==> config.mk <==
export PLATFORM = ihp-sg13g2
export DESIGN_NAME = parking_allocator16
export DESIGN_NICKNAME = d
export VERILOG_FILES = /design/src/rtl/park_pkg.sv /design/src/rtl/park_free_enc16.sv /design/src/rtl/parking_allocator16.sv
export SDC_FILE = /design/constraint.sdc
export NUM_CORES = 1
export LEC_CHECK = 0
export BUFFER_PORTS_ARGS = -buffer_cell sg13g2_buf_2
export CORE_MARGIN = 35
export CORE_UTILIZATION = 42
export CTS_CLUSTER_SIZE = 6
export DETAILED_ROUTE_END_ITERATION = 6
export PLACE_DENSITY = 0.72
export SETUP_SLACK_MARGIN = 0.15
export SYNTH_ARGS = -nofsm -noshare
export SYNTH_HDL_FRONTEND = slang
export SYNTH_SLANG_ARGS = --single-unit
==> constraint.sdc <==
create_clock -name clk -period 4.25 [get_ports clk]
set_input_delay 0.2125 -clock clk [delete_from_list [all_inputs] [get_ports clk]]
set_output_delay 0.2125 -clock clk [all_outputs]
set_load 0.05 [all_outputs]
==> src/rtl/park_pkg.sv <==
// Shared constants, FSM state type and small helpers for the 16-slot parking allocator.
package park_pkg;

    localparam int NUM_SLOTS = 16;
    localparam int SLOT_W    = 4;
    localparam int CNT_W     = 5;
    localparam int GATE_W    = 4;

    typedef enum logic [0:0] {
        IDLE = 1'b0,
        GATE = 1'b1
    } park_state_e;

    // One-hot mask selecting a single slot bit.
    function automatic logic [NUM_SLOTS-1:0] slot_onehot(input logic [SLOT_W-1:0] idx);
        logic [NUM_SLOTS-1:0] m;
        m      = {NUM_SLOTS{1'b0}};
        m[idx] = 1'b1;
        return m;
    endfunction

endpackage

==> src/rtl/park_free_enc16.sv <==
// Combinational lowest-index free-slot finder over the occupancy map.
module park_free_enc16
    import park_pkg::*;
(
    input  logic [NUM_SLOTS-1:0] slots,
    output logic [SLOT_W-1:0]    idx,
    output logic                 found
);

    // Scan from the top down so the last hit, i.e. the lowest free index, wins.
    always_comb begin
        idx   = {SLOT_W{1'b0}};
        found = 1'b0;
        for (int i = NUM_SLOTS - 1; i >= 0; i--) begin
            if (!slots[i]) begin
                idx   = SLOT_W'(i);
                found = 1'b1;
            end else begin
                found = found;
            end
        end
    end

endmodule

==> src/rtl/parking_allocator16.sv <==
// 16-slot parking allocator: grants the lowest free slot, denies when full,
// holds the entry gate open for GATE_CYCLES cycles and tracks departures.
module parking_allocator16
    import park_pkg::*;
#(
    parameter int GATE_CYCLES = 4
) (
    input  logic                 clk,
    input  logic                 rst_n,
    input  logic                 arr_req,
    input  logic                 dep_valid,
    input  logic [SLOT_W-1:0]    dep_slot,
    output logic                 arr_grant,
    output logic [SLOT_W-1:0]    arr_slot,
    output logic                 arr_deny,
    output logic                 gate_open,
    output logic [NUM_SLOTS-1:0] slots,
    output logic [CNT_W-1:0]     occ_count,
    output logic                 all_full,
    output logic                 any_free,
    output logic                 dep_err
);

    park_state_e          state_q, state_d;
    logic [GATE_W-1:0]    cnt_q, cnt_d;
    logic [NUM_SLOTS-1:0] slots_q, slots_d;
    logic [CNT_W-1:0]     occ_q, occ_d;
    logic                 grant_q, grant_d;
    logic [SLOT_W-1:0]    slot_q, slot_d;
    logic                 deny_q, deny_d;
    logic                 gate_q, gate_d;
    logic                 derr_q, derr_d;

    logic [SLOT_W-1:0]    free_idx_s;
    logic                 free_found_s;
    logic                 alloc_s;
    logic                 dep_ok_s;
    logic [NUM_SLOTS-1:0] set_mask_s;
    logic [NUM_SLOTS-1:0] clr_mask_s;

    park_free_enc16 u_free_enc (
        .slots (slots_q),
        .idx   (free_idx_s),
        .found (free_found_s)
    );

    // Next-state logic: allocation, departure, occupancy count and gate timing.
    always_comb begin
        alloc_s  = (state_q == IDLE) && arr_req && free_found_s;
        dep_ok_s = dep_valid && slots_q[dep_slot];

        // Allocation picks from the pre-edge map, so a slot freed this edge is not reused yet.
        set_mask_s = alloc_s  ? slot_onehot(free_idx_s) : {NUM_SLOTS{1'b0}};
        clr_mask_s = dep_ok_s ? slot_onehot(dep_slot)   : {NUM_SLOTS{1'b0}};
        slots_d    = (slots_q | set_mask_s) & ~clr_mask_s;

        case ({alloc_s, dep_ok_s})
            2'b10:   occ_d = occ_q + 5'd1;
            2'b01:   occ_d = occ_q - 5'd1;
            default: occ_d = occ_q;
        endcase

        grant_d = alloc_s;
        slot_d  = alloc_s ? free_idx_s : {SLOT_W{1'b0}};
        deny_d  = (state_q == IDLE) && arr_req && !free_found_s;
        derr_d  = dep_valid && !slots_q[dep_slot];

        state_d = state_q;
        cnt_d   = cnt_q;
        case (state_q)
            IDLE: begin
                if (alloc_s) begin
                    state_d = GATE;
                    cnt_d   = GATE_W'(GATE_CYCLES);
                end else begin
                    state_d = IDLE;
                    cnt_d   = cnt_q;
                end
            end
            GATE: begin
                cnt_d = cnt_q - 4'd1;
                if (cnt_q <= 4'd1) begin
                    state_d = IDLE;
                end else begin
                    state_d = GATE;
                end
            end
            default: begin
                state_d = IDLE;
                cnt_d   = 4'd0;
            end
        endcase

        gate_d = (state_d == GATE);
    end

    // Single state register for the FSM, occupancy map and all registered outputs.
    always_ff @(posedge clk or negedge rst_n) begin
        if (!rst_n) begin
            state_q <= IDLE;
            cnt_q   <= 4'd0;
            slots_q <= 16'h0000;
            occ_q   <= 5'd0;
            grant_q <= 1'b0;
            slot_q  <= 4'd0;
            deny_q  <= 1'b0;
            gate_q  <= 1'b0;
            derr_q  <= 1'b0;
        end else begin
            state_q <= state_d;
            cnt_q   <= cnt_d;
            slots_q <= slots_d;
            occ_q   <= occ_d;
            grant_q <= grant_d;
            slot_q  <= slot_d;
            deny_q  <= deny_d;
            gate_q  <= gate_d;
            derr_q  <= derr_d;
        end
    end

    assign arr_grant = grant_q;
    assign arr_slot  = slot_q;
    assign arr_deny  = deny_q;
    assign gate_open = gate_q;
    assign slots     = slots_q;
    assign occ_count = occ_q;
    assign dep_err   = derr_q;
    assign all_full  = (slots_q == {NUM_SLOTS{1'b1}});
    assign any_free  = ~all_full;

endmodule

## Yosys cells after proc, flatten, opt, wreduce, memory -nomap -nowiden

Cells that the tools add are included.
W data, S select, Z words.

| storage, ports and cells | value |
|---|---|
| register bits after elaboration | 33 |
| input port bits | 8 |
| logic and storage cells | 82 |
| output and inout port bits | 31 |

| operators by class | value |
|---|---|
| reductions and logical operators | 10 |
| bitwise logic cells | 5 |
| add/sub/neg operators | 3 |
| magnitude comparators | 5 |
| mux-type cells | 47 |
| equality and inequality tests | 4 |

Operators by type and width:

| operator | number |
|---|---|
| $mux W4 | 18 |
| $mux W16 | 2 |
| $mux W1 | 21 |
| $and A16 B16 Y16 | 1 |
| $eq A16 B16 Y1 const B | 1 |
| $not A16 Y16 | 1 |
| $or A16 B16 Y16 | 1 |
| $lt A4 B5 Y1 const B | 2 |
| $pmux W5 S2 | 1 |
| $demux W1 S4 | 2 |
| $ge A4 B1 Y1 const B | 2 |
| $pmux W4 S2 | 1 |
| $logic_and A1 B1 Y1 | 7 |
| $add A5 B1 Y5 const B | 1 |
| $sub A5 B1 Y5 const B | 1 |
| $bmux W1 S4 | 1 |
| $le A4 B1 Y1 const B | 1 |
| $sub A4 B1 Y4 const B | 1 |
| $eq A2 B1 Y1 const B | 1 |
| $eq A2 B2 Y1 const B | 1 |
| $logic_not A1 Y1 | 2 |
| $ne A2 B2 Y1 const B | 1 |
| $not A1 Y1 | 2 |
| $pmux W1 S2 | 1 |
| $reduce_bool A2 Y1 | 1 |

## Logic depth before layout (Yosys ltp)

Gate-level depths: netlist of the first run.

| logic depth | value |
|---|---|
| word-level depth | 23 |
| depth in mapped cells | 9 |
| gate-level depth less buffers | 8 |

## Hierarchy

From an unflattened synthesis of the first run, not the netlist that was laid out.

| second synthesis, totals | value |
|---|---|
| cells, all modules | 184 |
| area, all modules | 3,236.9 µm² |

Modules (own cells, without submodules):

| module | sequential area each (µm²) | area an instance (µm²) | times used | cells each |
|---|---|---|---|---|
| parking_allocator16 | 1,616.6 | 2,923.0 | 1 | 150 |
| park_free_enc16 | 0.0 | 313.9 | 1 | 34 |

## Worst setup path before layout of the first run

No wires, ideal clock.

| path | value |
|---|---|
| path type | register -> register |
| from | register slots_q[10] (netlist: slots[10]) |
| to | register occ_q[3] (netlist: occ_count[3]) |
| clock period less this slack | 2,102 ps |
| data required time | 4,120 ps |
| library setup time | 130 ps |
| data arrival time | 1,972 ps |
| path slack | 2,148 ps |
| buffers on the path | 0 |
| stages on the path, launching flop included | 9 |
| cells stage by stage | dfrbpq_1 nand4_1 nor4_2 inv_2 nand2_2 inv_2 nor4_1 mux2_1 xor2_1 |

| on the way | value |
|---|---|
| longest elaborated chain between the ends | 14 |
| elaborated cells on any way between the ends | 19 |
| those cells by class | eq/ne: 2; mux: 14; reduce/logical: 3 |

RTL lines:

| element | line | source |
|---|---|---|
| from (decl) | parking_allocator16.sv:26 | `logic [NUM_SLOTS-1:0] slots_q, slots_d;` |
| from (signal assigned) | parking_allocator16.sv:112 | `slots_q <= slots_d;` |
| $mux W1 * (11 in series) | park_free_enc16.sv:15 | `if (!slots[i]) begin` |
| $logic_and A1 B1 Y1 * | parking_allocator16.sv:49 | `alloc_s = (state_q == IDLE) && arr_req && free_found_s;` |
| named net alloc_s | parking_allocator16.sv:36 | `logic alloc_s;` |
| $eq A2 B1 Y1 / $eq A2 B2 Y1 (equally long branches) | parking_allocator16.sv:57 | `case ({alloc_s, dep_ok_s})` |
| $pmux W5 S2 / $reduce_bool A2 Y1 (equally long branches) | - |  |
| to (signal assigned) | parking_allocator16.sv:103 | `occ_q <= 5'd0;` |
| to (signal assigned) | parking_allocator16.sv:113 | `occ_q <= occ_d;` |
| to (decl) | parking_allocator16.sv:27 | `logic [CNT_W-1:0] occ_q, occ_d;` |

The timed path passes the listed nets; every way through them passes the cells marked *. The select of a mux whose other input is x is not followed.
A chain may end at the register's enable or synchronous reset.

## Worst setup path in the final report of the first run

| path | value |
|---|---|
| from | register slots_q[3] (netlist: slots[3]) |
| to | register slots_q[13] (netlist: slots[13]) |

| on the way | value |
|---|---|
| longest elaborated chain between the ends | 11 |
| elaborated cells on any way between the ends | 22 |
| those cells by class | order compare: 2; mux: 14; bitwise: 3; reduce/logical: 3 |

RTL lines:

| element | line | source |
|---|---|---|
| $mux W4 (4 in series) | park_free_enc16.sv:15 |  |
| $lt A4 B5 Y1 (not written as such) / $ge A4 B1 Y1 (equally long branches) | park_pkg.sv:18 | `m[idx] = 1'b1;` |
| $logic_and A1 B1 Y1 (not written as such) | park_pkg.sv:18 |  |
| $mux W1 (not written as such) | park_pkg.sv:18 |  |
| $demux W1 S4 | park_pkg.sv:18 |  |
| $mux W16 | parking_allocator16.sv:53 | `set_mask_s = alloc_s ? slot_onehot(free_idx_s) : {NUM_SLOTS{1'b0}};` |
| $or A16 B16 Y16 | parking_allocator16.sv:55 | `slots_d = (slots_q \| set_mask_s) & ~clr_mask_s;` |
| $and A16 B16 Y16 * | parking_allocator16.sv:55 |  |
| named net slots_d[13] | parking_allocator16.sv:26 |  |

Marks and branches as above.

==> impl_metrics.xml, run 1 <==
<?xml version="1.0" encoding="UTF-8"?>
<metrics>
  <group name="logic_synthesis">
    <metric name="synth_xor_area_share" unit="%">2.703</metric>
    <metric name="synth_simple_gate_area_share" unit="%">21.34</metric>
    <metric name="synth.yosys.warnings" unit="">1</metric>
    <metric name="post_synth_num_cell_types" unit="">31</metric>
    <metric name="avgSynthCellArea" unit="µm²">18.00</metric>
    <metric name="postSynthNetCount" unit="">187</metric>
    <metric name="compound_gate_fraction_of_synth_area" unit="%">13.56</metric>
    <metric name="ys_seq_area_share" unit="%">50.17</metric>
    <metric name="synth_comb_area_leader" unit="">simple AND/OR/NAND/NOR gates</metric>
    <metric name="synth_seq_cells" unit="">33</metric>
    <metric name="synth_cell_area" unit="µm²">3222</metric>
    <metric name="synth.mux.area_fraction" unit="%">6.363</metric>
    <metric name="post_synthesis_instance_total" unit="">179</metric>
  </group>
  <group name="die">
    <metric name="fp.dieW" unit="µm">157.6</metric>
    <metric name="initial_core_util" unit="%">44.36</metric>
    <metric name="core-area" unit="µm²">7265</metric>
    <metric name="die_area" unit="µm²">24830</metric>
    <metric name="ioPinCount" unit="">39</metric>
    <metric name="fp.dieH" unit="µm">157.6</metric>
    <metric name="num_tap_cells" unit="">0</metric>
    <metric name="std_cell_rows" unit="">22</metric>
  </group>
  <group name="worst_setup_path">
    <metric name="timing.critical_path.max_delay_family" unit="">simple AND/OR/NAND/NOR gates</metric>
    <metric name="worstPathArrival" unit="ns">1.86</metric>
    <metric name="slowest_delay" unit="ns">0.34</metric>
    <metric name="endpoint_kind" unit="">flip-flop</metric>
    <metric name="critical-path-slowest-cell" unit="">nor3_1</metric>
    <metric name="cell_occurring_most_often_along_the_worst_timing_path" unit="">nor2b_1</metric>
    <metric name="worstPathCellList" unit="">buf_1, nand2_1, nor3_1, nor2b_1, nor2b_1, nand4_1, a22oi_1</metric>
    <metric name="required" unit="ns">4.34</metric>
    <metric name="crit_path_max_fanout" unit="">6</metric>
    <metric name="worst-setup-path-type" unit="">flip-flop to flip-flop</metric>
    <metric name="critPathBufInv" unit="">1</metric>
    <metric name="worst_setup_path_start_kind" unit="">flip-flop</metric>
  </group>
  <group name="routing">
    <metric name="via_count_of_the_routed_design" unit="">1518</metric>
    <metric name="detail_route.first_pass.iterations" unit="">4</metric>
    <metric name="dr_wl_metal4" unit="µm">304</metric>
    <metric name="dr.first_iter.drc_count" unit="">117</metric>
    <metric name="drt.antenna.violating_nets" unit="">0</metric>
    <metric name="dr.max_layer_used" unit="">Metal4</metric>
    <metric name="via_per_inst" unit="">6.460</metric>
    <metric name="routedLengthmetal2" unit="µm">3742</metric>
    <metric name="per_cell_routed_wire_length" unit="µm">30.52</metric>
    <metric name="route.final.wire_length" unit="µm">7172</metric>
    <metric name="route.metal3.wl" unit="µm">3125</metric>
    <metric name="post-route-drc-count" unit="">0</metric>
  </group>
  <group name="cts">
    <metric name="cts_max_path_buffers" unit="">2</metric>
    <metric name="post_cts_resize_count" unit="">0</metric>
    <metric name="insertion_delay" unit="ns">0.22</metric>
    <metric name="cts_sinks" unit="">33</metric>
    <metric name="holdBufCountCts" unit="">0</metric>
    <metric name="ctsHtreeMaxLevel" unit="">3</metric>
    <metric name="cts-root-buf" unit="">buf_4</metric>
    <metric name="postCtsSetupBuffers" unit="">0</metric>
    <metric name="cts_tree" unit="">done</metric>
    <metric name="clk_pin_slew_worst_paths" unit="ns">0.04</metric>
    <metric name="cts_buffers" unit="">9</metric>
  </group>
  <group name="sta">
    <metric name="timing.final.setup_violations" unit="">0</metric>
    <metric name="setup_total_negative_slack" unit="ns">0</metric>
    <metric name="worst_slew_pin_slew" unit="ns">0.4029</metric>
    <metric name="rsz0062_at_grt" unit="">no</metric>
    <metric name="slew_headroom" unit="%">83.93</metric>
    <metric name="min_period_over_period" unit="%">41.62</metric>
    <metric name="final_max_tran_viols" unit="">0</metric>
    <metric name="clock-skew-final" unit="ns">0.005440</metric>
    <metric name="timing.final.hold_violations" unit="">0</metric>
    <metric name="fanout_violations" unit="">0</metric>
    <metric name="finalWorstPathRequiredPeriod" unit="ns">1.769</metric>
    <metric name="max_clock_freq" unit="GHz">0.5653</metric>
  </group>
  <group name="cells_and_area">
    <metric name="final_layout_size_suffix_gt1_share" unit="%">22.13</metric>
    <metric name="nNetsFinal" unit="">238</metric>
    <metric name="antenna_cells_inserted" unit="">0</metric>
    <metric name="synthToLayoutAreaGrowth" unit="%">13.63</metric>
  </group>
  <group name="run">
    <metric name="max_cap_viols" unit="">0</metric>
  </group>
  <group name="power_and_ir_drop">
    <metric name="power" unit="mW">1.272</metric>
    <metric name="powerDensity" unit="nW/µm²">347.4</metric>
    <metric name="ir_worst_vdd" unit="mV">4.122</metric>
    <metric name="leakagePower" unit="nW">239.6</metric>
  </group>
  <group name="hold_path">
    <metric name="hold_class" unit="">primary input to flip-flop</metric>
  </group>
  <group name="status">
    <metric name="status" unit="">finished clean</metric>
  </group>
  <group name="grt">
    <metric name="vias_in_the_first_global_route" unit="">1568</metric>
    <metric name="antenna_found_initial" unit="">0</metric>
    <metric name="largest_net_degree_at_the_start_of_global_routing" unit="">9</metric>
    <metric name="grt_util_all_layers" unit="%">4.026</metric>
    <metric name="grt_pass1_wl" unit="µm">10720</metric>
    <metric name="grt_overflow_total" unit="">0</metric>
  </group>
  <group name="placement">
    <metric name="post-dp-hpwl" unit="µm">5655</metric>
    <metric name="io_buffer_count" unit="">38</metric>
    <metric name="place.gp.congestion" unit="">0.4953</metric>
  </group>
</metrics>
## flip-flops by register name (all words and copies together) (netlist names)
name / cells
arr_slot: 4
slots: 16
arr_deny: 1
gate_open: 1
dep_err: 1
arr_grant: 1
cnt_q: 4
occ_count: 5
## cells in the final DEF, fill, tap and decap left out, types with 6 or more instances in the layout
master and n:
buf_2 38, dfrbpq_1 33, a21oi_1 24, inv_1 16, nor2_1 11, o21ai_1 11, buf_4 9, nand4_1 8
nand2_1 7, and2_1 7, buf_1 7, nor2b_1 6, nand2b_1 6, nand3_1 6, a22oi_1 6
## where the power goes
group	internal (mW)	switching [mW]	total, mW
Sequential	0.564	0.0733	0.637
Combinational	0.156	0.321	0.477
Clock	0.0824	0.0753	0.158
Total	0.802	0.469	1.27
## per-layer routing
layer   track usage, %  vias up
Metal3           6.168       35
Metal1               -      784
Metal4               0        0
Metal2           10.38      699
Metal5               0        -
## layout make-up
cell class | count | area, µm²
Multi-Input combinational cell | 130 | 1417
Clock inverter | 7 | 38.10
Timing Repair Buffer | 45 | 395.5
Inverter | 11 | 63.50
Fill cell | 434 | 3603
Clock buffer | 9 | 130.6
Sequential cell | 33 | 1617
## kinds of logic (layout without fill, tap and decap cells)
group           after synthesis  after routing
flops                        33             33
mux                           8              8
simple gates                 71             71
xor+xnor                      6              6
compound gates               45             45
buf+inv                      16             72
## final timing paths
| kind | from | endpoint | slack [ns] | cells past startpoint |
|---|---|---|---|---|
| setup / recovery | slots[3] | slots[13] | 2.48 | 7 |
| hold / removal | dep_valid | dep_err | 0.16 | 2 |
| setup reg to reg | slots[3] | slots[13] | 2.48 | 7 |
| hold reg to reg | occ_count[4] | occ_count[4] | 0.28 | 1 |
| max in group asynchronous | rst_n | arr_slot[3] | 3.70 | 2 |
| min in group asynchronous | rst_n | slots[15] | 0.24 | 1 |
## stage by stage
| step | utilization [%] | hold WS (ns) | std cells | setup slack (ns) | cell area (µm²) |
|---|---|---|---|---|---|
| 2_1_floorplan | - | 0.2700 | 179 | 2.148 | 3222 |
| 3_3_place_gp | 48.08 | 0.2722 | 219 | 2.500 | 3493 |
| 3_5_place_dp | 48.08 | 0.2733 | 219 | 2.498 | 3493 |
| 4_1_cts | 50.40 | 0.1439 | 235 | 2.485 | 3661 |
| 5_1_grt | 50.40 | 0.1381 | 235 | 2.352 | 3661 |
| 6_report | 50.40 | 0.1592 | 235 | 2.481 | 3661 |
## synthesized netlist by cell type (all sizes together)
cell type / n / area (µm²)
a22oi: 6 / 65.09
or2: 2 / 18.14
nor3: 4 / 36.29
a221oi: 2 / 29.03
nor2: 11 / 79.83
and4: 3 / 45.36
and2: 7 / 63.50
a21o: 2 / 25.40
and3: 5 / 63.50
nor4: 3 / 43.55
nor2b: 6 / 54.43
mux4: 3 / 114.3
a21oi: 24 / 217.7
nand3: 6 / 54.43
xor2: 1 / 14.52
nand2: 8 / 61.69
inv: 11 / 63.50
o21ai: 11 / 99.79
buf: 5 / 125.2
nand4: 8 / 87.09
dfrbpq: 33 / 1617
or3: 2 / 25.40
xnor2: 5 / 72.58
mux2: 5 / 90.72
nand2b: 6 / 54.43
No activity file was read; power rests on OpenSTA's default activity.
==> inputs of run 2 (changes only) <==
--- a/config.mk
+++ b/config.mk
@@ -10,7 +10,7 @@
 export CORE_UTILIZATION = 42
 export CTS_CLUSTER_SIZE = 6
 export DETAILED_ROUTE_END_ITERATION = 6
-export PLACE_DENSITY = 0.72
+export PLACE_DENSITY = 0.75
 export SETUP_SLACK_MARGIN = 0.15
 export SYNTH_ARGS = -nofsm -noshare
 export SYNTH_HDL_FRONTEND = slang
==> constraint.sdc (replaced) <==
create_clock -name clk -period 1.6 [get_ports clk]
set_input_delay 0.08 -clock clk [delete_from_list [all_inputs] [get_ports clk]]
set_output_delay 0.08 -clock clk [all_outputs]
set_load 0.05 [all_outputs]
==> impl_metrics.xml, run 2 (synthesis results as in run 1) <==
<?xml version="1.0" encoding="UTF-8"?>
<metrics>
  <group name="status">
    <metric name="status" unit="">finished clean</metric>
  </group>
  <group name="cts">
    <metric name="cts-root-buf" unit="">buf_4</metric>
    <metric name="cts_tree" unit="">done</metric>
    <metric name="holdBufCountCts" unit="">0</metric>
    <metric name="insertion_delay" unit="ns">0.22</metric>
    <metric name="cts_sinks" unit="">33</metric>
    <metric name="clk_pin_slew_worst_paths" unit="ns">0.04</metric>
    <metric name="ctsHtreeMaxLevel" unit="">3</metric>
    <metric name="cts_buffers" unit="">9</metric>
    <metric name="cts_max_path_buffers" unit="">2</metric>
  </group>
  <group name="placement">
    <metric name="detailedPlace.worstSlack" unit="ns">0.1865</metric>
    <metric name="placedCellCount" unit="">223</metric>
    <metric name="place.gp.congestion" unit="">0.4966</metric>
    <metric name="placedInstanceArea" unit="µm²">3569</metric>
    <metric name="io_buffer_count" unit="">38</metric>
    <metric name="post-dp-hpwl" unit="µm">5755</metric>
  </group>
  <group name="die">
    <metric name="fp.dieH" unit="µm">157.6</metric>
    <metric name="ioPinCount" unit="">39</metric>
    <metric name="num_tap_cells" unit="">0</metric>
    <metric name="core-area" unit="µm²">7265</metric>
    <metric name="initial_core_util" unit="%">44.36</metric>
    <metric name="die_area" unit="µm²">24830</metric>
    <metric name="std_cell_rows" unit="">22</metric>
    <metric name="fp.dieW" unit="µm">157.6</metric>
  </group>
  <group name="cells_and_area">
    <metric name="synthToLayoutAreaGrowth" unit="%">20.27</metric>
    <metric name="final_cells" unit="">257</metric>
    <metric name="final_area" unit="µm²">3876</metric>
    <metric name="num-fill-cells" unit="">416</metric>
    <metric name="final_util" unit="%">53.35</metric>
    <metric name="nNetsFinal" unit="">260</metric>
    <metric name="final_layout_size_suffix_gt1_share" unit="%">28.02</metric>
    <metric name="most-common-layout-cells" unit="">40 x buf_2, 27 x buf_1, 24 x a21oi_1, 17 x dfrbpq_1</metric>
    <metric name="largest_register_ff_count" unit="">16</metric>
    <metric name="mostFrequentLayoutCell" unit="">buf_2</metric>
    <metric name="antenna_cells_inserted" unit="">0</metric>
  </group>
  <group name="sta">
    <metric name="fanout_violations" unit="">0</metric>
    <metric name="timing.final.setup_violations" unit="">0</metric>
    <metric name="min_period_over_period" unit="%">87.92</metric>
    <metric name="worst_slew_pin_slew" unit="ns">0.3258</metric>
    <metric name="timing.final.hold_violations" unit="">0</metric>
    <metric name="clock-skew-final" unit="ns">0.004361</metric>
    <metric name="final_max_tran_viols" unit="">0</metric>
    <metric name="setup_ws" unit="ns">0.1933</metric>
    <metric name="finalWorstPathRequiredPeriod" unit="ns">1.407</metric>
    <metric name="fin_hold_ws" unit="ns">0.03465</metric>
    <metric name="rsz0062_at_grt" unit="">yes</metric>
    <metric name="slew_headroom" unit="%">87.01</metric>
    <metric name="max_clock_freq" unit="GHz">0.7109</metric>
  </group>
  <group name="grt">
    <metric name="antenna_found_initial" unit="">0</metric>
    <metric name="largest_net_degree_at_the_start_of_global_routing" unit="">9</metric>
    <metric name="grt_util_all_layers" unit="%">4.002</metric>
    <metric name="grt_overflow_total" unit="">0</metric>
    <metric name="vias_in_the_first_global_route" unit="">1538</metric>
    <metric name="grt_pass1_wl" unit="µm">10660</metric>
  </group>
  <group name="routing">
    <metric name="via_count_of_the_routed_design" unit="">1641</metric>
    <metric name="via_per_inst" unit="">6.385</metric>
    <metric name="drt.antenna.violating_nets" unit="">0</metric>
    <metric name="route.metal3.wl" unit="µm">3282</metric>
    <metric name="post-route-drc-count" unit="">0</metric>
    <metric name="dr.first_iter.drc_count" unit="">99</metric>
    <metric name="routedLengthmetal2" unit="µm">4004</metric>
    <metric name="per_cell_routed_wire_length" unit="µm">29.47</metric>
    <metric name="route.final.wire_length" unit="µm">7574</metric>
    <metric name="dr_wl_metal4" unit="µm">277</metric>
    <metric name="detail_route.first_pass.iterations" unit="">4</metric>
    <metric name="dr.max_layer_used" unit="">Metal5</metric>
  </group>
  <group name="worst_setup_path">
    <metric name="worst-setup-path-type" unit="">flip-flop to flip-flop</metric>
    <metric name="endpoint_kind" unit="">flip-flop</metric>
    <metric name="worst_setup_path_start_kind" unit="">flip-flop</metric>
    <metric name="worstPathArrival" unit="ns">1.50</metric>
    <metric name="crit_path_max_fanout" unit="">7</metric>
    <metric name="required" unit="ns">1.70</metric>
  </group>
  <group name="power_and_ir_drop">
    <metric name="leakagePower" unit="nW">230.5</metric>
    <metric name="ir_worst_vdd" unit="mV">8.628</metric>
    <metric name="powerDensity" unit="nW/µm²">902.7</metric>
  </group>
  <group name="hold_path">
    <metric name="hold_class" unit="">primary input to async pin</metric>
  </group>
  <group name="run">
    <metric name="max_cap_viols" unit="">0</metric>
  </group>
</metrics>
==> run 2: cell count changes in the layout (fill, tap and decap cells not counted), sizes merged <==
cell / change
buf: +22
==> run 2: cell type report <==
type / count / area (µm²) / area share (%)
clock buffers: 9 / 130.6 / 3.371
clock inverters: 7 / 38.10 / 0.9831
inverters: 11 / 70.76 / 1.826
multi-input cells: 130 / 1432 / 36.94
flip-flops and latches: 33 / 1646 / 42.46
repair buffers: 67 / 558.8 / 14.42
==> run 2: final timing paths <==
check                        startpoint           end  slack [ns]  cells past startpoint
setup / recovery              slots[11]  occ_count[3]        0.19                      8
hold / removal                    rst_n  occ_count[3]        0.03                      1
max in group asynchronous         rst_n     slots[10]        1.04                      3
hold reg to reg            occ_count[4]  occ_count[4]        0.28                      1
min in group clk              dep_valid       dep_err        0.03                      2
setup reg to reg              slots[11]  occ_count[3]        0.19                      8
==> run 2: through the flow <==
step | TNS [ns] | power [mW]
after floorplan | -0.6961 | 2.635
after global placement | 0 | 3.017
after detailed placement | 0 | 3.030
after CTS | 0 | 3.467
after global routing | 0 | 3.672
final | 0 | 3.499
==> run 2: layer usage <==
layer | GRT usage [%] | up-vias
Metal5 | 0 | -
Metal2 | 9.960 | 755
Metal3 | 6.412 | 55
Metal1 | - | 829
Metal4 | 0 | 2
==> run 2: worst max-delay path, cell delays in order, from the launching register on <==
cell and delay (ns):
dfrbpq_2 0.22, nand4_1 0.22, nor4_2 0.26, inv_4 0.06, nand2_2 0.06, inv_4 0.05
nor4_2 0.17, mux2_1 0.15, xor2_1 0.10
==> run 2: where the power goes <==
part | total (mW) | switching [mW] | internal, mW
Sequential | 1.71 | 0.191 | 1.52
Combinational | 1.36 | 0.899 | 0.463
Clock | 0.423 | 0.204 | 0.219
==> run 2: timing repair <==
item	4_1_cts	5_1_grt
setup endpoints to repair	0	4
gates resized for setup	0	2
setup buffers	0	18
==> inputs of run 3 (changes only) <==
--- a/config.mk
+++ b/config.mk
@@ -7,10 +7,10 @@
 export LEC_CHECK = 0
 export BUFFER_PORTS_ARGS = -buffer_cell sg13g2_buf_2
 export CORE_MARGIN = 35
-export CORE_UTILIZATION = 42
+export CORE_UTILIZATION = 50
 export CTS_CLUSTER_SIZE = 6
 export DETAILED_ROUTE_END_ITERATION = 6
-export PLACE_DENSITY = 0.75
+export PLACE_DENSITY = 0.86
 export SETUP_SLACK_MARGIN = 0.15
 export SYNTH_ARGS = -nofsm -noshare
 export SYNTH_HDL_FRONTEND = slang
==> impl_metrics.xml, run 3 (synthesis results as in run 1) <==
<?xml version="1.0" encoding="UTF-8"?>
<metrics>
  <group name="sta">
    <metric name="timing.final.setup_violations" unit="">0</metric>
    <metric name="clock-skew-final" unit="ns">0.004392</metric>
    <metric name="worst_slew_pin_slew" unit="ns">0.3479</metric>
    <metric name="rsz0062_at_grt" unit="">yes</metric>
    <metric name="min_period_over_period" unit="%">89.46</metric>
    <metric name="finalWorstPathRequiredPeriod" unit="ns">1.431</metric>
    <metric name="setup_total_negative_slack" unit="ns">0</metric>
    <metric name="final_max_tran_viols" unit="">0</metric>
    <metric name="max_clock_freq" unit="GHz">0.6986</metric>
    <metric name="fanout_violations" unit="">0</metric>
    <metric name="slew_headroom" unit="%">86.13</metric>
    <metric name="timing.final.hold_violations" unit="">0</metric>
  </group>
  <group name="die">
    <metric name="std_cell_rows" unit="">20</metric>
    <metric name="ioPinCount" unit="">39</metric>
    <metric name="num_tap_cells" unit="">0</metric>
    <metric name="initial_core_util" unit="%">53.17</metric>
    <metric name="fp.dieW" unit="µm">150.3</metric>
    <metric name="fp.dieH" unit="µm">150.3</metric>
    <metric name="core-area" unit="µm²">6060</metric>
    <metric name="die_area" unit="µm²">22580</metric>
  </group>
  <group name="cells_and_area">
    <metric name="final_util" unit="%">63.86</metric>
    <metric name="largest_register_ff_count" unit="">16</metric>
    <metric name="final_cells" unit="">256</metric>
    <metric name="synthToLayoutAreaGrowth" unit="%">20.10</metric>
    <metric name="num-fill-cells" unit="">318</metric>
    <metric name="nNetsFinal" unit="">259</metric>
    <metric name="mostFrequentLayoutCell" unit="">buf_2</metric>
    <metric name="most-common-layout-cells" unit="">41 x buf_2, 25 x buf_1, 24 x a21oi_1, 17 x dfrbpq_1</metric>
    <metric name="final_layout_size_suffix_gt1_share" unit="%">28.52</metric>
    <metric name="seqCellArea" unit="µm²">1646</metric>
    <metric name="antenna_cells_inserted" unit="">0</metric>
    <metric name="multiInputGateArea" unit="µm²">1432</metric>
  </group>
  <group name="grt">
    <metric name="grt_overflow_total" unit="">0</metric>
    <metric name="antenna_found_initial" unit="">0</metric>
    <metric name="grt_pass1_wl" unit="µm">10430</metric>
    <metric name="vias_in_the_first_global_route" unit="">1549</metric>
    <metric name="grt_util_all_layers" unit="%">4.272</metric>
    <metric name="largest_net_degree_at_the_start_of_global_routing" unit="">9</metric>
  </group>
  <group name="cts">
    <metric name="cts_buffers" unit="">9</metric>
    <metric name="insertion_delay" unit="ns">0.22</metric>
    <metric name="cts_sinks" unit="">33</metric>
    <metric name="ctsHtreeMaxLevel" unit="">3</metric>
    <metric name="clk_pin_slew_worst_paths" unit="ns">0.04</metric>
    <metric name="cts_tree" unit="">done</metric>
    <metric name="cts-root-buf" unit="">buf_4</metric>
    <metric name="holdBufCountCts" unit="">0</metric>
    <metric name="cts_max_path_buffers" unit="">2</metric>
  </group>
  <group name="routing">
    <metric name="route.metal3.wl" unit="µm">3040</metric>
    <metric name="per_cell_routed_wire_length" unit="µm">28.45</metric>
    <metric name="detail_route.first_pass.iterations" unit="">4</metric>
    <metric name="drt.antenna.violating_nets" unit="">0</metric>
    <metric name="post-route-drc-count" unit="">0</metric>
    <metric name="dr.first_iter.drc_count" unit="">100</metric>
    <metric name="via_per_inst" unit="">6.379</metric>
    <metric name="dr_wl_metal4" unit="µm">378</metric>
    <metric name="via_count_of_the_routed_design" unit="">1633</metric>
    <metric name="routedLengthmetal2" unit="µm">3864</metric>
    <metric name="route.final.wire_length" unit="µm">7283</metric>
  </group>
  <group name="placement">
    <metric name="io_buffer_count" unit="">38</metric>
    <metric name="post-dp-hpwl" unit="µm">5483</metric>
    <metric name="placedCellCount" unit="">223</metric>
    <metric name="place.gp.congestion" unit="">0.4931</metric>
  </group>
  <group name="power_and_ir_drop">
    <metric name="comb_power_share" unit="%">37.6</metric>
    <metric name="ir_worst_vdd" unit="mV">7.468</metric>
    <metric name="p_int" unit="mW">2.188</metric>
    <metric name="share_seq_of_total_power" unit="%">49.9</metric>
    <metric name="power.share.clock" unit="%">12.5</metric>
    <metric name="powerDensity" unit="nW/µm²">898.6</metric>
    <metric name="leakagePower" unit="nW">157.7</metric>
    <metric name="net-switching-power" unit="mW">1.289</metric>
    <metric name="power" unit="mW">3.478</metric>
    <metric name="sw_frac_of_total" unit="%">37.07</metric>
  </group>
  <group name="worst_setup_path">
    <metric name="setup.worst_path.start" unit="">slots[15]</metric>
    <metric name="endpoint_kind" unit="">flip-flop</metric>
    <metric name="required" unit="ns">1.71</metric>
    <metric name="reg2reg_slack" unit="ns">0.17</metric>
    <metric name="worst-r2r-cell-count" unit="">9</metric>
    <metric name="worstReg2RegStart" unit="">slots[15]</metric>
    <metric name="crit_path_max_fanout" unit="">6</metric>
    <metric name="worstPathArrival" unit="ns">1.54</metric>
    <metric name="worstSetupEndpoint" unit="">occ_count[2]</metric>
    <metric name="r2r_end" unit="">occ_count[2]</metric>
    <metric name="worst_setup_path_start_kind" unit="">flip-flop</metric>
    <metric name="worst-setup-path-type" unit="">flip-flop to flip-flop</metric>
  </group>
  <group name="hold_path">
    <metric name="hold_class" unit="">primary input to flip-flop</metric>
  </group>
  <group name="status">
    <metric name="status" unit="">finished clean</metric>
  </group>
  <group name="run">
    <metric name="max_cap_viols" unit="">0</metric>
  </group>
</metrics>
==> run 3: power by group through the flow <==
stage / Sequential (mW) / Combinational [mW] / Clock (mW)
6_report: 1.74 / 1.31 / 0.435
4_1_cts: 1.74 / 1.29 / 0.440
3_3_place_gp: 1.73 / 1.26 / 0
5_1_grt: 1.76 / 1.41 / 0.470
2_1_floorplan: 2.08 / 0.555 / 0
3_5_place_dp: 1.75 / 1.28 / 0
==> run 3: final cells by class <==
cell class                 instances  share of cell area (%)
sequential                        33                   42.52
multi-input combinational        130                   36.99
timing repair buffer              66                   14.30
clock buffer                       9                   3.376
inverter                          11                   1.828
clock inverter                     7                  0.9845
==> run 3: metal layers <==
layer   part of all wire, %  track usage, %  vias to the layer above
Metal5                    0               0                        -
Metal4                  5.2               0                        0
Metal3                   42           6.249                       71
Metal2                   53           11.40                      733
Metal1                    -               -                      829
==> run 3: metrics by stage <==
step	hold WS, ns	setup slack (ns)	instance area, µm²
detailed placement	0.2531	0.1605	3571
CTS	0.01817	0.1508	3747
global placement	0.2508	0.2183	3571
global route	0.008653	0.07082	3870
finish	0.01959	0.1686	3870
floorplan	0.1665	-0.2169	3270
==> run 3: worst min-delay path by stage <==
stage / slack, ns / depth (start not counted) / from / to
finish: 0.02 / 2 / dep_valid / dep_err
floorplan: 0.17 / 1 / dep_valid / dep_err
detailed placement: 0.25 / 2 / dep_valid / dep_err
CTS: 0.02 / 2 / dep_valid / dep_err
global placement: 0.25 / 2 / dep_valid / dep_err
global route: 0.009 / 2 / dep_valid / dep_err
==> run 3: critical path: stages, from the launching register on <==
cell,delay [ns]
dfrbpq_2,0.21
nand4_1,0.24
nor4_2,0.27
inv_4,0.06
nand2_2,0.06
inv_4,0.04
nor4_2,0.18
buf_1,0.12
nor2_1,0.04
xnor2_1,0.09
==> run 3: what timing repair did <==
action	4_1_cts	5_1_grt
gates resized for setup	0	2
pin swaps	1	4
setup buffers	1	16
endpoints found under the setup margin	1	5
